$ cat src/rtl/alu_shift_pkg.sv
// ============================================================================
// Module  : alu_shift_pkg
// Purpose : Shared command codes, sequencer states and constants for the
//           ALU shift sequencer.
// Rev     : 1.0  initial release
// ============================================================================
`default_nettype none

package alu_shift_pkg;

    typedef enum logic [3:0] {
        RLC = 4'd0,
        RRC = 4'd1,
        RL  = 4'd2,
        RR  = 4'd3,
        SLA = 4'd4,
        SRA = 4'd5,
        SLL = 4'd6,
        SRL = 4'd7,
        RLD = 4'd8,
        RRD = 4'd9
    } shift_op_t;

    typedef enum logic [1:0] {
        IDLE  = 2'd0,
        SHIFT = 2'd1,
        DONE  = 2'd2
    } seq_state_t;

    localparam int NIBBLE_PASSES = 4;

endpackage

`default_nettype wire

$ cat src/rtl/alu_flag_gen.sv
// ============================================================================
// Module  : alu_flag_gen
// Purpose : Sign, zero and even-parity flags of an 8-bit value.
// Rev     : 1.0  initial release
// ============================================================================
`default_nettype none

module alu_flag_gen (
    input  logic [7:0] value,
    output logic       sf,
    output logic       zf,
    output logic       pf
);

    assign sf = value[7];
    assign zf = (value == 8'h00);
    assign pf = ~^value;

endmodule

`default_nettype wire

$ cat src/rtl/alu_shift_sequencer.sv
// ============================================================================
// Module  : alu_shift_sequencer
// Purpose : Drives the external shifter core over one or four passes to
//           execute Z80 shift/rotate and RLD/RRD commands.
// Rev     : 1.0  initial release
// ============================================================================
`default_nettype none

module alu_shift_sequencer
    import alu_shift_pkg::*;
(
    input  logic       clk,
    input  logic       nreset,
    input  logic       start,
    input  logic [3:0] op,
    input  logic [7:0] operand,
    input  logic [7:0] acc_in,
    input  logic       cy_in,
    output logic       busy,
    output logic       done,
    output logic [7:0] result,
    output logic [7:0] acc_out,
    output logic       cf,
    output logic       sf,
    output logic       zf,
    output logic       pf,
    output logic [7:0] sh_db,
    output logic       sh_enable,
    output logic       sh_right,
    output logic       sh_in,
    output logic       sh_oe,
    input  logic [7:0] sh_out,
    input  logic       sh_cy
);

    localparam logic [1:0] ST_IDLE  = IDLE;
    localparam logic [1:0] ST_SHIFT = SHIFT;
    localparam logic [1:0] ST_DONE  = DONE;
    localparam logic [1:0] C_NIB_CNT = 2'(NIBBLE_PASSES - 1);

    logic [1:0] r_state;
    logic [3:0] r_op;
    logic [7:0] r_acc;
    logic       r_cy;
    logic [7:0] r_work;
    logic [3:0] r_acc_lo;
    logic [1:0] r_cnt;

    logic       w_in_shift;
    logic       w_nibble;
    logic       w_bypass;
    logic       w_right;
    logic       w_shin;
    logic [3:0] w_acc_lo_next;
    logic [7:0] w_acc_final;
    logic [7:0] w_flag_src;
    logic       w_cf;
    logic       w_sf;
    logic       w_zf;
    logic       w_pf;

    assign w_in_shift = (r_state == ST_SHIFT);
    assign w_nibble   = (r_op == RLD) || (r_op == RRD);
    assign w_bypass   = (r_op >= 4'd10);

    // Single-pass ops see the untouched operand in r_work, so its end bits
    // double as the rotate/sign fill source.
    always_comb begin
        w_right = 1'b0;
        w_shin  = 1'b0;
        case (r_op)
            RLC: w_shin = r_work[7];
            RRC: begin w_right = 1'b1; w_shin = r_work[0]; end
            RL:  w_shin = r_cy;
            RR:  begin w_right = 1'b1; w_shin = r_cy; end
            SLA: w_shin = 1'b0;
            SRA: begin w_right = 1'b1; w_shin = r_work[7]; end
            SLL: w_shin = 1'b1;
            SRL: w_right = 1'b1;
            RLD: w_shin = r_acc_lo[3];
            RRD: begin w_right = 1'b1; w_shin = r_acc_lo[0]; end
            default: begin w_right = 1'b0; w_shin = 1'b0; end
        endcase
    end

    assign sh_oe     = w_in_shift;
    assign sh_enable = w_in_shift & ~w_bypass;
    assign sh_right  = w_in_shift & w_right;
    assign sh_in     = w_in_shift & w_shin;
    assign sh_db     = w_in_shift ? r_work : 8'h00;

    // The accumulator nibble circulates through the core's carry path.
    assign w_acc_lo_next = (r_op == RRD) ? {sh_cy, r_acc_lo[3:1]}
                                         : {r_acc_lo[2:0], sh_cy};
    assign w_acc_final   = w_nibble ? {r_acc[7:4], w_acc_lo_next} : r_acc;
    assign w_flag_src    = w_nibble ? w_acc_final : sh_out;
    assign w_cf          = (w_nibble || w_bypass) ? r_cy : sh_cy;

    alu_flag_gen u_flag_gen (
        .value (w_flag_src),
        .sf    (w_sf),
        .zf    (w_zf),
        .pf    (w_pf)
    );

    assign busy = (r_state != ST_IDLE);
    assign done = (r_state == ST_DONE);

    always_ff @(posedge clk or negedge nreset) begin
        if (!nreset) begin
            r_state  <= ST_IDLE;
            r_op     <= 4'h0;
            r_acc    <= 8'h00;
            r_cy     <= 1'b0;
            r_work   <= 8'h00;
            r_acc_lo <= 4'h0;
            r_cnt    <= 2'd0;
            result   <= 8'h00;
            acc_out  <= 8'h00;
            cf       <= 1'b0;
            sf       <= 1'b0;
            zf       <= 1'b0;
            pf       <= 1'b0;
        end else begin
            case (r_state)
                ST_IDLE: begin
                    if (start) begin
                        r_op     <= op;
                        r_acc    <= acc_in;
                        r_cy     <= cy_in;
                        r_work   <= operand;
                        r_acc_lo <= acc_in[3:0];
                        r_cnt    <= ((op == RLD) || (op == RRD)) ? C_NIB_CNT : 2'd0;
                        r_state  <= ST_SHIFT;
                    end
                end
                ST_SHIFT: begin
                    r_work   <= sh_out;
                    r_acc_lo <= w_acc_lo_next;
                    if (r_cnt == 2'd0) begin
                        r_state <= ST_DONE;
                        result  <= sh_out;
                        acc_out <= w_acc_final;
                        cf      <= w_cf;
                        sf      <= w_sf;
                        zf      <= w_zf;
                        pf      <= w_pf;
                    end else begin
                        r_cnt <= r_cnt - 2'd1;
                    end
                end
                ST_DONE: r_state <= ST_IDLE;
                default: r_state <= ST_IDLE;
            endcase
        end
    end

endmodule

`default_nettype wire

$ cat config.mk
export PLATFORM = asap7
export DESIGN_NAME = alu_shift_sequencer
export DESIGN_NICKNAME = d
export VERILOG_FILES = /design/src/rtl/alu_shift_pkg.sv /design/src/rtl/alu_flag_gen.sv /design/src/rtl/alu_shift_sequencer.sv
export SDC_FILE = /design/constraint.sdc
export NUM_CORES = 1
export LEC_CHECK = 0
export CORE_UTILIZATION = 40
export CORNER = BC
export DETAILED_ROUTE_END_ITERATION = 8
export DONT_BUFFER_PORTS = 1
export PLACE_DENSITY_LB_ADDON = 0.08
export SYNTH_ARGS = -nofsm -noshare
export SYNTH_HDL_FRONTEND = slang
export SYNTH_SLANG_ARGS = --single-unit
$ cat constraint.sdc
# times in ps, capacitances in fF
create_clock -name clk -period 330 [get_ports clk]
set_input_delay 66 -clock clk [delete_from_list [all_inputs] [get_ports clk]]
set_output_delay 66 -clock clk [all_outputs]
set_load 2 [all_outputs]
==> results.sh, run 1 <==
export IMPL_grt_use_total_pct=7.29
export IMPL_final_sum_of_negative_setup_slack_ps=0
export IMPL_io_pins=67
export IMPL_power_switching_share_pct=41.1
export IMPL_design_core_area_sq_um=101
export IMPL_placementRows=37
export IMPL_synth_comb_area_leader="compound AO/OA/AOI/OAI gates"
export IMPL_status="finished, final reports clean"
export IMPL_vdd_ir_drop_max_mv=5.62
export IMPL_route_antenna_remaining_nets=0
export IMPL_die_area_sq_um=150
export IMPL_layoutNonFillerInstCount=427
export IMPL_count_of_buffers_added_by_post_cts_timing_repair_for_setup=0
export IMPL_postCtsResizedCells=0
export IMPL_yosys_area_share_simple_pct=21.7
export IMPL_max_freq_mhz=3380
export IMPL_crit_path_start="r_op[3]"
export IMPL_seq_area_frac_synth_pct=44.4
export IMPL_placed_cells=418
export IMPL_fraction_of_final_layout_cells_with_drive_strength_greater_than_1_pct=21.0
export IMPL_timing_final_setup_violations=0
export IMPL_internal_power_w=0.000729
export IMPL_leakage_nw=21.2
export IMPL_most_used_cells_in_the_layout_excluding_fill_and_tap_cells="DFFASRHQNx1_ASAP7_75t_R, TIEHIx1_ASAP7_75t_R, INVx1_ASAP7_75t_R, AO21x1_ASAP7_75t_R, AND3x1_ASAP7_75t_R"
export IMPL_finalCoreUtilization_pct=45.1
export IMPL_placement_setup_worst_slack_ps=70.5
export IMPL_reg2reg_from="r_cnt[0]"
export IMPL_final_period_minus_worst_setup_slack_ps=296
export IMPL_crit_required_ps=264
export IMPL_final_setup_skew_ps=4.78
export IMPL_grt_setup_unrepaired="false"
export IMPL_cts_buffers_inserted=5
export IMPL_power_combinational_fraction_pct=53.3
export IMPL_synthesized_area_fraction_occupied_by_xor_and_xnor_cells_pct=3.83
export IMPL_critical_path_class="flip-flop to primary output"
export IMPL_via_count_of_the_first_global_routing_pass=2676
export IMPL_setup_slack_ps=34.5
export IMPL_setup_worst_path_start_class="flip-flop"
export IMPL_total_congestion_overflow=0
export IMPL_nNetsFinal=386
export IMPL_bufs_on_longest_clock_path=2
export IMPL_synth_fa_ha_area_share_pct=0
export IMPL_dpl_hpwl_microns=656
export IMPL_cts_htree_levels=2
export IMPL_avgViaCountPerCell=6.64
export IMPL_first_iter_violations=70
export IMPL_worst_setup_hold_path_clk_slew_ps=29
export IMPL_num_vias=2835
export IMPL_route_final_wire_length_microns=901
export IMPL_total_of_flip_flops_plus_latches_after_synthesis=49
export IMPL_cell_at_the_root_of_the_clock_tree="BUFx2_ASAP7_75t_R"
export IMPL_yosys_cell_types_count=32
export IMPL_slew_headroom_pct=57.2
export IMPL_seqPwrFrac_pct=38.0
export IMPL_critical_path_slowest_cell="DFFASRHQNx1_ASAP7_75t_R"
export IMPL_syn2layout_area_growth_pct=9.33
export IMPL_die_height_microns=12.2
export IMPL_drt_pass1_iter_count=4
export IMPL_power_density_mw_per_mm2=27000
export IMPL_tritoncts_num_sinks=49
export IMPL_gp_routability_congestion=0.526
export IMPL_cts_hold_buffers_added=0
export IMPL_timing_max_cap_violations=0
export IMPL_cpPeakStageDelay_ps=73
export IMPL_grt_max_degree=50
export IMPL_initial_core_util_pct=41.3
export IMPL_port_buffers=0
export IMPL_dpl_cell_area_sq_um=45.0
export IMPL_syn_cell_area_sq_um=41.9
export IMPL_n_antenna_cell=0
export IMPL_cp_end_kind="primary output"
export IMPL_die_width_microns=12.2
export IMPL_drc=0
export IMPL_yosys_warnings=1
export IMPL_fraction_of_the_mapped_netlist_area_in_compound_gates_pct=21.7
export IMPL_timing_hold_worst_class="primary input to async pin"
export IMPL_clock_latency_ps=43
export IMPL_worst_slew_pin_slew_ps=137
export IMPL_syn_mean_instance_area_sq_um=0.135
export IMPL_post_route_period_util_pct=89.5
export IMPL_worst_ep_arrival_time_ps=230
export IMPL_synthesized_netlist_cell_count=310
export IMPL_per_cell_routed_wire_length_microns=2.11
export IMPL_wire_length_of_the_first_global_routing_pass_microns=1380
export IMPL_final_max_slew_violation_count=0
export IMPL_total_switching_power_w=0.000509
export IMPL_final_design_area_no_fill_sq_um=45.8
export IMPL_cts_tree="built"
export IMPL_critical_path_max_fanout=11
export IMPL_critical_path_cell_by_cell="NOR2x1, OA211x2, OA21x2"
export IMPL_share_clk_of_total_power_pct=8.6
export IMPL_hold_violations=0
## power by group through the flow
| stage | logic, W | clock network, W | registers, W |
|---|---|---|---|
| after floorplan | 0.000644 | 0 | 0.000450 |
| after CTS | 0.000663 | 0.000110 | 0.000472 |
| after detailed placement | 0.000662 | 0 | 0.000478 |
| final | 0.000660 | 0.000107 | 0.000471 |
| after global routing | 0.000695 | 0.000115 | 0.000479 |
| after global placement | 0.000657 | 0 | 0.000479 |
## layer usage
metal	track usage (%)	wire, microns	vias up
M7	0	0	-
M6	0	0	0
M5	2.96	52	0
M4	2.65	79	40
M3	14.0	414	152
M2	16.3	354	1578
M1	-	-	1065
## synth_stat cells
| master | count | area (sq um) |
|---|---|---|
| DFFASRHQNx1_ASAP7_75t_R | 49 | 18.6 |
| INVx1_ASAP7_75t_R | 43 | 1.88 |
| AO21x1_ASAP7_75t_R | 41 | 3.59 |
| AND3x1_ASAP7_75t_R | 29 | 2.54 |
| NAND2x1_ASAP7_75t_R | 24 | 2.10 |
| AND2x2_ASAP7_75t_R | 18 | 1.57 |
| BUFx2_ASAP7_75t_R | 16 | 1.17 |
| NOR2x1_ASAP7_75t_R | 14 | 1.22 |
| OA21x2_ASAP7_75t_R | 14 | 1.43 |
| OA211x2_ASAP7_75t_R | 11 | 1.28 |
| AO22x1_ASAP7_75t_R | 7 | 0.919 |
| XNOR2x2_ASAP7_75t_R | 6 | 0.962 |
| AOI21x1_ASAP7_75t_R | 5 | 0.583 |
| OR3x1_ASAP7_75t_R | 5 | 0.437 |
| XOR2x2_ASAP7_75t_R | 4 | 0.642 |
| OR2x2_ASAP7_75t_R | 3 | 0.262 |
| OR4x1_ASAP7_75t_R | 3 | 0.306 |
| AO221x1_ASAP7_75t_R | 2 | 0.292 |
| BUFx6f_ASAP7_75t_R | 2 | 0.292 |
| OR5x1_ASAP7_75t_R | 2 | 0.233 |
| AND4x1_ASAP7_75t_R | 1 | 0.102 |
| AO31x2_ASAP7_75t_R | 1 | 0.233 |
| AOI211x1_ASAP7_75t_R | 1 | 0.175 |
| AOI22x1_ASAP7_75t_R | 1 | 0.146 |
| BUFx3_ASAP7_75t_R | 1 | 0.0875 |
| INVx2_ASAP7_75t_R | 1 | 0.0583 |
| NAND3x1_ASAP7_75t_R | 1 | 0.160 |
| NOR2x2_ASAP7_75t_R | 1 | 0.146 |
| OA222x2_ASAP7_75t_R | 1 | 0.175 |
| OAI21x1_ASAP7_75t_R | 1 | 0.117 |
| OAI22x1_ASAP7_75t_R | 1 | 0.146 |
| TIEHIx1_ASAP7_75t_R | 1 | 0.0437 |
## flip-flops by register name, indices dropped and copies added (netlist names), 2 cells and up
signal,cells
r_acc_lo,4
r_op,4
acc_out,8
result,8
r_acc,8
r_state,2
r_work,8
r_cnt,2
## logic make-up after synthesis
logic type,count (synthesis)
AO/OA/AOI/OAI,86
other,1
buffers and inverters,63
AND/OR/NAND/NOR,101
flip-flops,49
XOR/XNOR,10
## final cells by class
type | count | area (sq um)
fill | 572 | 55.6
multi-input combinational | 197 | 19.8
sequential | 49 | 18.6
tap | 74 | 2.16
tie | 49 | 2.14
inverter | 44 | 1.94
clock buffer | 7 | 0.612
timing repair buffer | 7 | 0.583
## final timing paths
check                             end  slack [ps]  cells after the start
max                             sh_in          34                      3
min                          r_acc[2]           4                      0
max reg2reg                acc_out[1]          64                      6
min reg2reg                acc_out[1]          41                      1
max in group asynchronous  r_state[0]         282                      1
min in group clk            result[0]          21                      1
## stage by stage
step	hold WS (ps)	power [W]
3_3_place_gp	39.9	0.00114
4_1_cts	0.0513	0.00124
6_report	3.87	0.00124
5_1_grt	0.103	0.00129
3_5_place_dp	39.8	0.00114
2_1_floorplan	38.0	0.00109
## critical path: cells and delay by family, from the launching register on
family             cells  cell delay (ps)
AOI/OAI and AO/OA      2               65
and+or+nand+nor        1               49
DFF                    1               73
No activity file was read; power rests on OpenSTA's default activity.
==> run 2, diff against run 1 <==
Clock period 330 ps to 380 ps, I/O delays scaled along.
==> results.sh, run 2 (same netlist as run 1, synthesis figures left out) <==
export IMPL_status="finished, final reports clean"
export IMPL_final_setup_skew_ps=4.92
export IMPL_m2_length_microns=344
export IMPL_cell_at_the_root_of_the_clock_tree="BUFx2_ASAP7_75t_R"
export IMPL_drt_pass1_iter_count=4
export IMPL_dpl_hpwl_microns=652
export IMPL_final_design_area_no_fill_sq_um=45.5
export IMPL_nNetsFinal=383
export IMPL_io_pins=67
export IMPL_critical_path_max_fanout=20
export IMPL_bufs_on_longest_clock_path=2
export IMPL_post_route_period_util_pct=82.1
export IMPL_n_antenna_cell=0
export IMPL_power_combinational_fraction_pct=54.0
export IMPL_cp_end_kind="primary output"
export IMPL_route_final_wire_length_microns=891
export IMPL_final_sum_of_negative_setup_slack_ps=0
export IMPL_wire_length_of_the_first_global_routing_pass_microns=1390
export IMPL_worst_ep_arrival_time_ps=236
export IMPL_placementRows=37
export IMPL_design_core_area_sq_um=101
export IMPL_setup_worst_path_start_class="flip-flop"
export IMPL_per_cell_routed_wire_length_microns=2.10
export IMPL_total_switching_power_w=0.000441
export IMPL_reg2reg_from="r_state[1]"
export IMPL_avgViaCountPerCell=6.69
export IMPL_cts_hold_buffers_added=0
export IMPL_worst_slew_pin_slew_ps=138
export IMPL_worst_path_buf_inv=2
export IMPL_tritoncts_num_sinks=49
export IMPL_worst_setup_hold_path_clk_slew_ps=32
export IMPL_power_switching_share_pct=41.3
export IMPL_crit_required_ps=304
export IMPL_grt_max_degree=50
export IMPL_gp_routability_congestion=0.528
export IMPL_power_density_mw_per_mm2=23400
export IMPL_cts_tree="built"
export IMPL_seqPwrFrac_pct=37.9
export IMPL_internal_power_w=0.000626
export IMPL_cpPeakStageDelay_ps=47
export IMPL_initial_core_util_pct=41.3
export IMPL_die_height_microns=12.2
export IMPL_num_vias=2843
export IMPL_m3RoutedLength_microns=414
export IMPL_kind_of_cell_adding_the_most_delay_to_the_critical_path="buffers and inverters"
export IMPL_fraction_of_final_layout_cells_with_drive_strength_greater_than_1_pct=20.5
export IMPL_clock_latency_ps=42
export IMPL_count_of_buffers_added_by_post_cts_timing_repair_for_setup=0
export IMPL_timing_final_setup_violations=0
export IMPL_leakage_nw=21.0
export IMPL_m4WireLength_microns=81
export IMPL_timing_hold_worst_class="primary input to async pin"
export IMPL_timing_max_cap_violations=0
export IMPL_critical_path_slowest_cell="DFFASRHQNx1_ASAP7_75t_R"
export IMPL_postCtsResizedCells=0
export IMPL_vdd_ir_drop_max_mv=4.56
export IMPL_die_area_sq_um=150
export IMPL_drc=0
export IMPL_grt_use_total_pct=7.35
export IMPL_cts_buffers_inserted=5
export IMPL_final_period_minus_worst_setup_slack_ps=312
export IMPL_route_antenna_remaining_nets=0
export IMPL_dpl_cell_area_sq_um=44.9
export IMPL_cts_htree_levels=2
export IMPL_syn2layout_area_growth_pct=8.70
export IMPL_slew_headroom_pct=56.9
export IMPL_die_width_microns=12.2
export IMPL_max_freq_mhz=3200
export IMPL_via_count_of_the_first_global_routing_pass=2669
export IMPL_share_clk_of_total_power_pct=8.2
export IMPL_grt_setup_unrepaired="false"
export IMPL_critical_path_class="flip-flop to primary output"
export IMPL_port_buffers=0
export IMPL_most_used_cells_in_the_layout_excluding_fill_and_tap_cells="DFFASRHQNx1_ASAP7_75t_R, TIEHIx1_ASAP7_75t_R, INVx1_ASAP7_75t_R, AO21x1_ASAP7_75t_R, AND3x1_ASAP7_75t_R"
export IMPL_first_iter_violations=82
export IMPL_critical_path_cell_by_cell="INVx1, NAND2x1, INVx2, OA21x2, AND2x2"
export IMPL_hold_violations=0
export IMPL_crit_path_start="r_state[0]"
export IMPL_total_congestion_overflow=0
export IMPL_final_max_slew_violation_count=0
[run 2: cell count changes in the layout (fill, tap and decap cells not counted), sizes merged]
cell	before	now
BUF	14	12
[run 2: layout make-up]
cell class | count | area [sq um]
inverters | 44 | 1.94
well taps | 74 | 2.16
fillers | 583 | 55.9
repair buffers | 4 | 0.350
tie cells | 49 | 2.14
multi-input cells | 197 | 19.8
flip-flops and latches | 49 | 18.6
clock buffers | 8 | 0.583
[run 2: routing by layer]
metal / vias up / global-route usage [%] / part of all wire [%]
M1: 1060 / - / -
M2: 1575 / 16.4 / 39
M3: 164 / 14.4 / 46
M4: 44 / 2.70 / 9.1
M5: 0 / 2.63 / 5.6
M6: 0 / 0 / 0
M7: - / 0 / 0
[run 2: path summary, 6_finish.rpt]
kind	endpoint	slack (ps)	depth (start not counted)
max	sh_right	68	5
min in group clk	r_acc[4]	32	1
min reg2reg	acc_out[2]	41	1
min	r_op[2]	12	0
max in group asynchronous	r_state[1]	350	0
max reg2reg	acc_out[2]	100	7
[run 2: through the flow]
stage | utilization [%] | power, W | hold WS [ps] | setup slack (ps) | instances
2_1_floorplan | - | 0.000951 | 38.0 | 155 | 358
3_3_place_gp | 44.3 | 0.000986 | 39.8 | 109 | 417
3_5_place_dp | 44.3 | 0.000988 | 39.7 | 107 | 417
4_1_cts | 44.9 | 0.00107 | 12.1 | 67.9 | 425
5_1_grt | 44.9 | 0.00111 | 8.96 | 56.0 | 425
6_report | 44.9 | 0.00107 | 12.4 | 67.9 | 425
[run 2: power groups by stage]
stage          registers (W)  logic, W  clock network [W]
2_1_floorplan       0.000391  0.000559                  0
3_3_place_gp        0.000411  0.000575                  0
5_1_grt             0.000410  0.000608          0.0000946
3_5_place_dp        0.000411  0.000577                  0
4_1_cts             0.000404  0.000579          0.0000887
6_report            0.000404  0.000575          0.0000873
==> run 3, diff against run 2 <==
Clock period 380 ps to 250 ps, I/O delays scaled along.
==> results.sh, run 3 (same netlist as run 1, synthesis figures left out) <==
export IMPL_fin_worst_hold_slack_ps=4.10
export IMPL_cts_tree="built"
export IMPL_m3RoutedLength_microns=413
export IMPL_fraction_of_final_layout_cells_with_drive_strength_greater_than_1_pct=25.1
export IMPL_syn2layout_area_growth_pct=13.1
export IMPL_n_antenna_cell=0
export IMPL_die_height_microns=12.2
export IMPL_tritoncts_num_sinks=49
export IMPL_final_sum_of_negative_setup_slack_ps=0
export IMPL_m4WireLength_microns=70
export IMPL_most_used_cells_in_the_layout_excluding_fill_and_tap_cells="DFFASRHQNx1_ASAP7_75t_R, TIEHIx1_ASAP7_75t_R, INVx1_ASAP7_75t_R, AO21x1_ASAP7_75t_R, AND3x1_ASAP7_75t_R"
export IMPL_layoutNonFillerInstCount=445
export IMPL_initial_core_util_pct=41.3
export IMPL_design_core_area_sq_um=101
export IMPL_placementRows=37
export IMPL_cp_end_kind="primary output"
export IMPL_dpl_hpwl_microns=651
export IMPL_critical_path_max_fanout=5
export IMPL_vdd_ir_drop_max_mv=8.09
export IMPL_timing_max_cap_violations=0
export IMPL_route_antenna_remaining_nets=0
export IMPL_reg2reg_from="r_op[1]"
export IMPL_rr_endpoint="pf"
export IMPL_port_buffers=0
export IMPL_m2_length_microns=344
export IMPL_crit_path_start="r_op[0]"
export IMPL_grt_use_total_pct=7.19
export IMPL_final_setup_skew_ps=4.69
export IMPL_max_freq_mhz=4150
export IMPL_timing_reg2reg_setup_slack_ps=30
export IMPL_hold_violations=0
export IMPL_final_max_slew_violation_count=0
export IMPL_per_cell_routed_wire_length_microns=1.97
export IMPL_clock_latency_ps=43
export IMPL_timing_hold_worst_class="primary input to flip-flop"
export IMPL_grt_setup_unrepaired="false"
export IMPL_worst_slew_pin_slew_ps=170
export IMPL_post_route_period_util_pct=96.5
export IMPL_placed_cells=424
export IMPL_cell_at_the_root_of_the_clock_tree="BUFx2_ASAP7_75t_R"
export IMPL_avgViaCountPerCell=6.58
export IMPL_drt_pass1_iter_count=2
export IMPL_nNetsFinal=403
export IMPL_num_vias=2930
export IMPL_bufs_on_longest_clock_path=2
export IMPL_status="finished, final reports clean"
export IMPL_timing_final_setup_violations=0
export IMPL_crit_required_ps=200
export IMPL_io_pins=67
export IMPL_via_count_of_the_first_global_routing_pass=2624
export IMPL_final_period_minus_worst_setup_slack_ps=241
export IMPL_critical_path_class="flip-flop to primary output"
export IMPL_crit_end="sh_in"
export IMPL_cts_buffers_inserted=5
export IMPL_die_area_sq_um=150
export IMPL_die_width_microns=12.2
export IMPL_worst_setup_hold_path_clk_slew_ps=33
export IMPL_worst_ep_arrival_time_ps=191
export IMPL_setup_worst_path_start_class="flip-flop"
export IMPL_slew_headroom_pct=47.0
export IMPL_layout_filler_cells=533
export IMPL_total_congestion_overflow=0
export IMPL_gp_routability_congestion=0.541
export IMPL_drc=0
export IMPL_worst_r2r_path_depth=7
export IMPL_route_final_wire_length_microns=878
export IMPL_cts_htree_levels=2
export IMPL_worstHoldStart="op[3]"
export IMPL_leakage_nw=22.5
export IMPL_grt_max_degree=50
export IMPL_wire_length_of_the_first_global_routing_pass_microns=1360
export IMPL_power_density_mw_per_mm2=35800
export IMPL_first_iter_violations=48
export IMPL_finalPower_w=0.00169
==> run 3: final cells by class <==
class                      instances  area [sq um]  area share (%)
timing repair buffer              24          2.04            4.31
clock buffer                       6         0.539            1.14
multi-input combinational        197          19.8            41.8
tie                               49          2.14            4.53
sequential                        49          18.6            39.2
inverter                          44          1.95            4.13
tap                               74          2.16            4.56
clock inverter                     2         0.160           0.339
==> run 3: worst min-delay path by stage <==
stage | cells past startpoint | end | slack [ps]
floorplan | 0 | acc_out[0] | 33
detailed placement | 0 | acc_out[3] | 34
finish | 1 | r_op[3] | 4
CTS | 1 | r_acc[4] | 2
global placement | 0 | acc_out[3] | 35
global route | 1 | r_acc[0] | 0.2
==> run 3: metrics by stage <==
step / setup WS, ps / util, % / cell area [sq um]
finish: 8.85 / 46.7 / 47.3
floorplan: 48.5 / - / 44.0
global placement: 36.9 / 45.0 / 45.6
global route: 0.419 / 46.7 / 47.3
CTS: 4.99 / 46.0 / 46.7
detailed placement: 35.8 / 45.0 / 45.6
==> run 3: worst max-delay path, stage by stage (launching register included) <==
cell and delay (ps):
DFFASRHQNx1_ASAP7_75t_R 57, INVx1_ASAP7_75t_R 12, AND3x1_ASAP7_75t_R 13, OR3x1_ASAP7_75t_R 21, OA211x2_ASAP7_75t_R 26, OA21x2_ASAP7_75t_R 19
==> run 3: layer usage <==
| metal | GRT usage (%) | part of all wire, % |
|---|---|---|
| M4 | 2.67 | 8.0 |
| M5 | 2.65 | 5.5 |
| M6 | 0 | 0 |
| M2 | 16.2 | 39 |
| M7 | 0 | 0 |
| M3 | 13.9 | 47 |
==> run 3: what timing repair did <==
item | 4_1_cts | 5_1_grt
hold buffers | 1 | 7
setup buffers | 3 | 2
endpoints found under the setup margin | 3 | 2
endpoints found under the hold margin | 49 | 7
gates resized for setup | 1 | 0
==> run 3: report_power, final <==
part	switching, W	internal, W	total, W
registers	0.000112	0.000494	0.000607
clock network	0.0000989	0.0000506	0.000149
logic	0.000482	0.000455	0.000937
total	0.000693	0.00100	0.00169
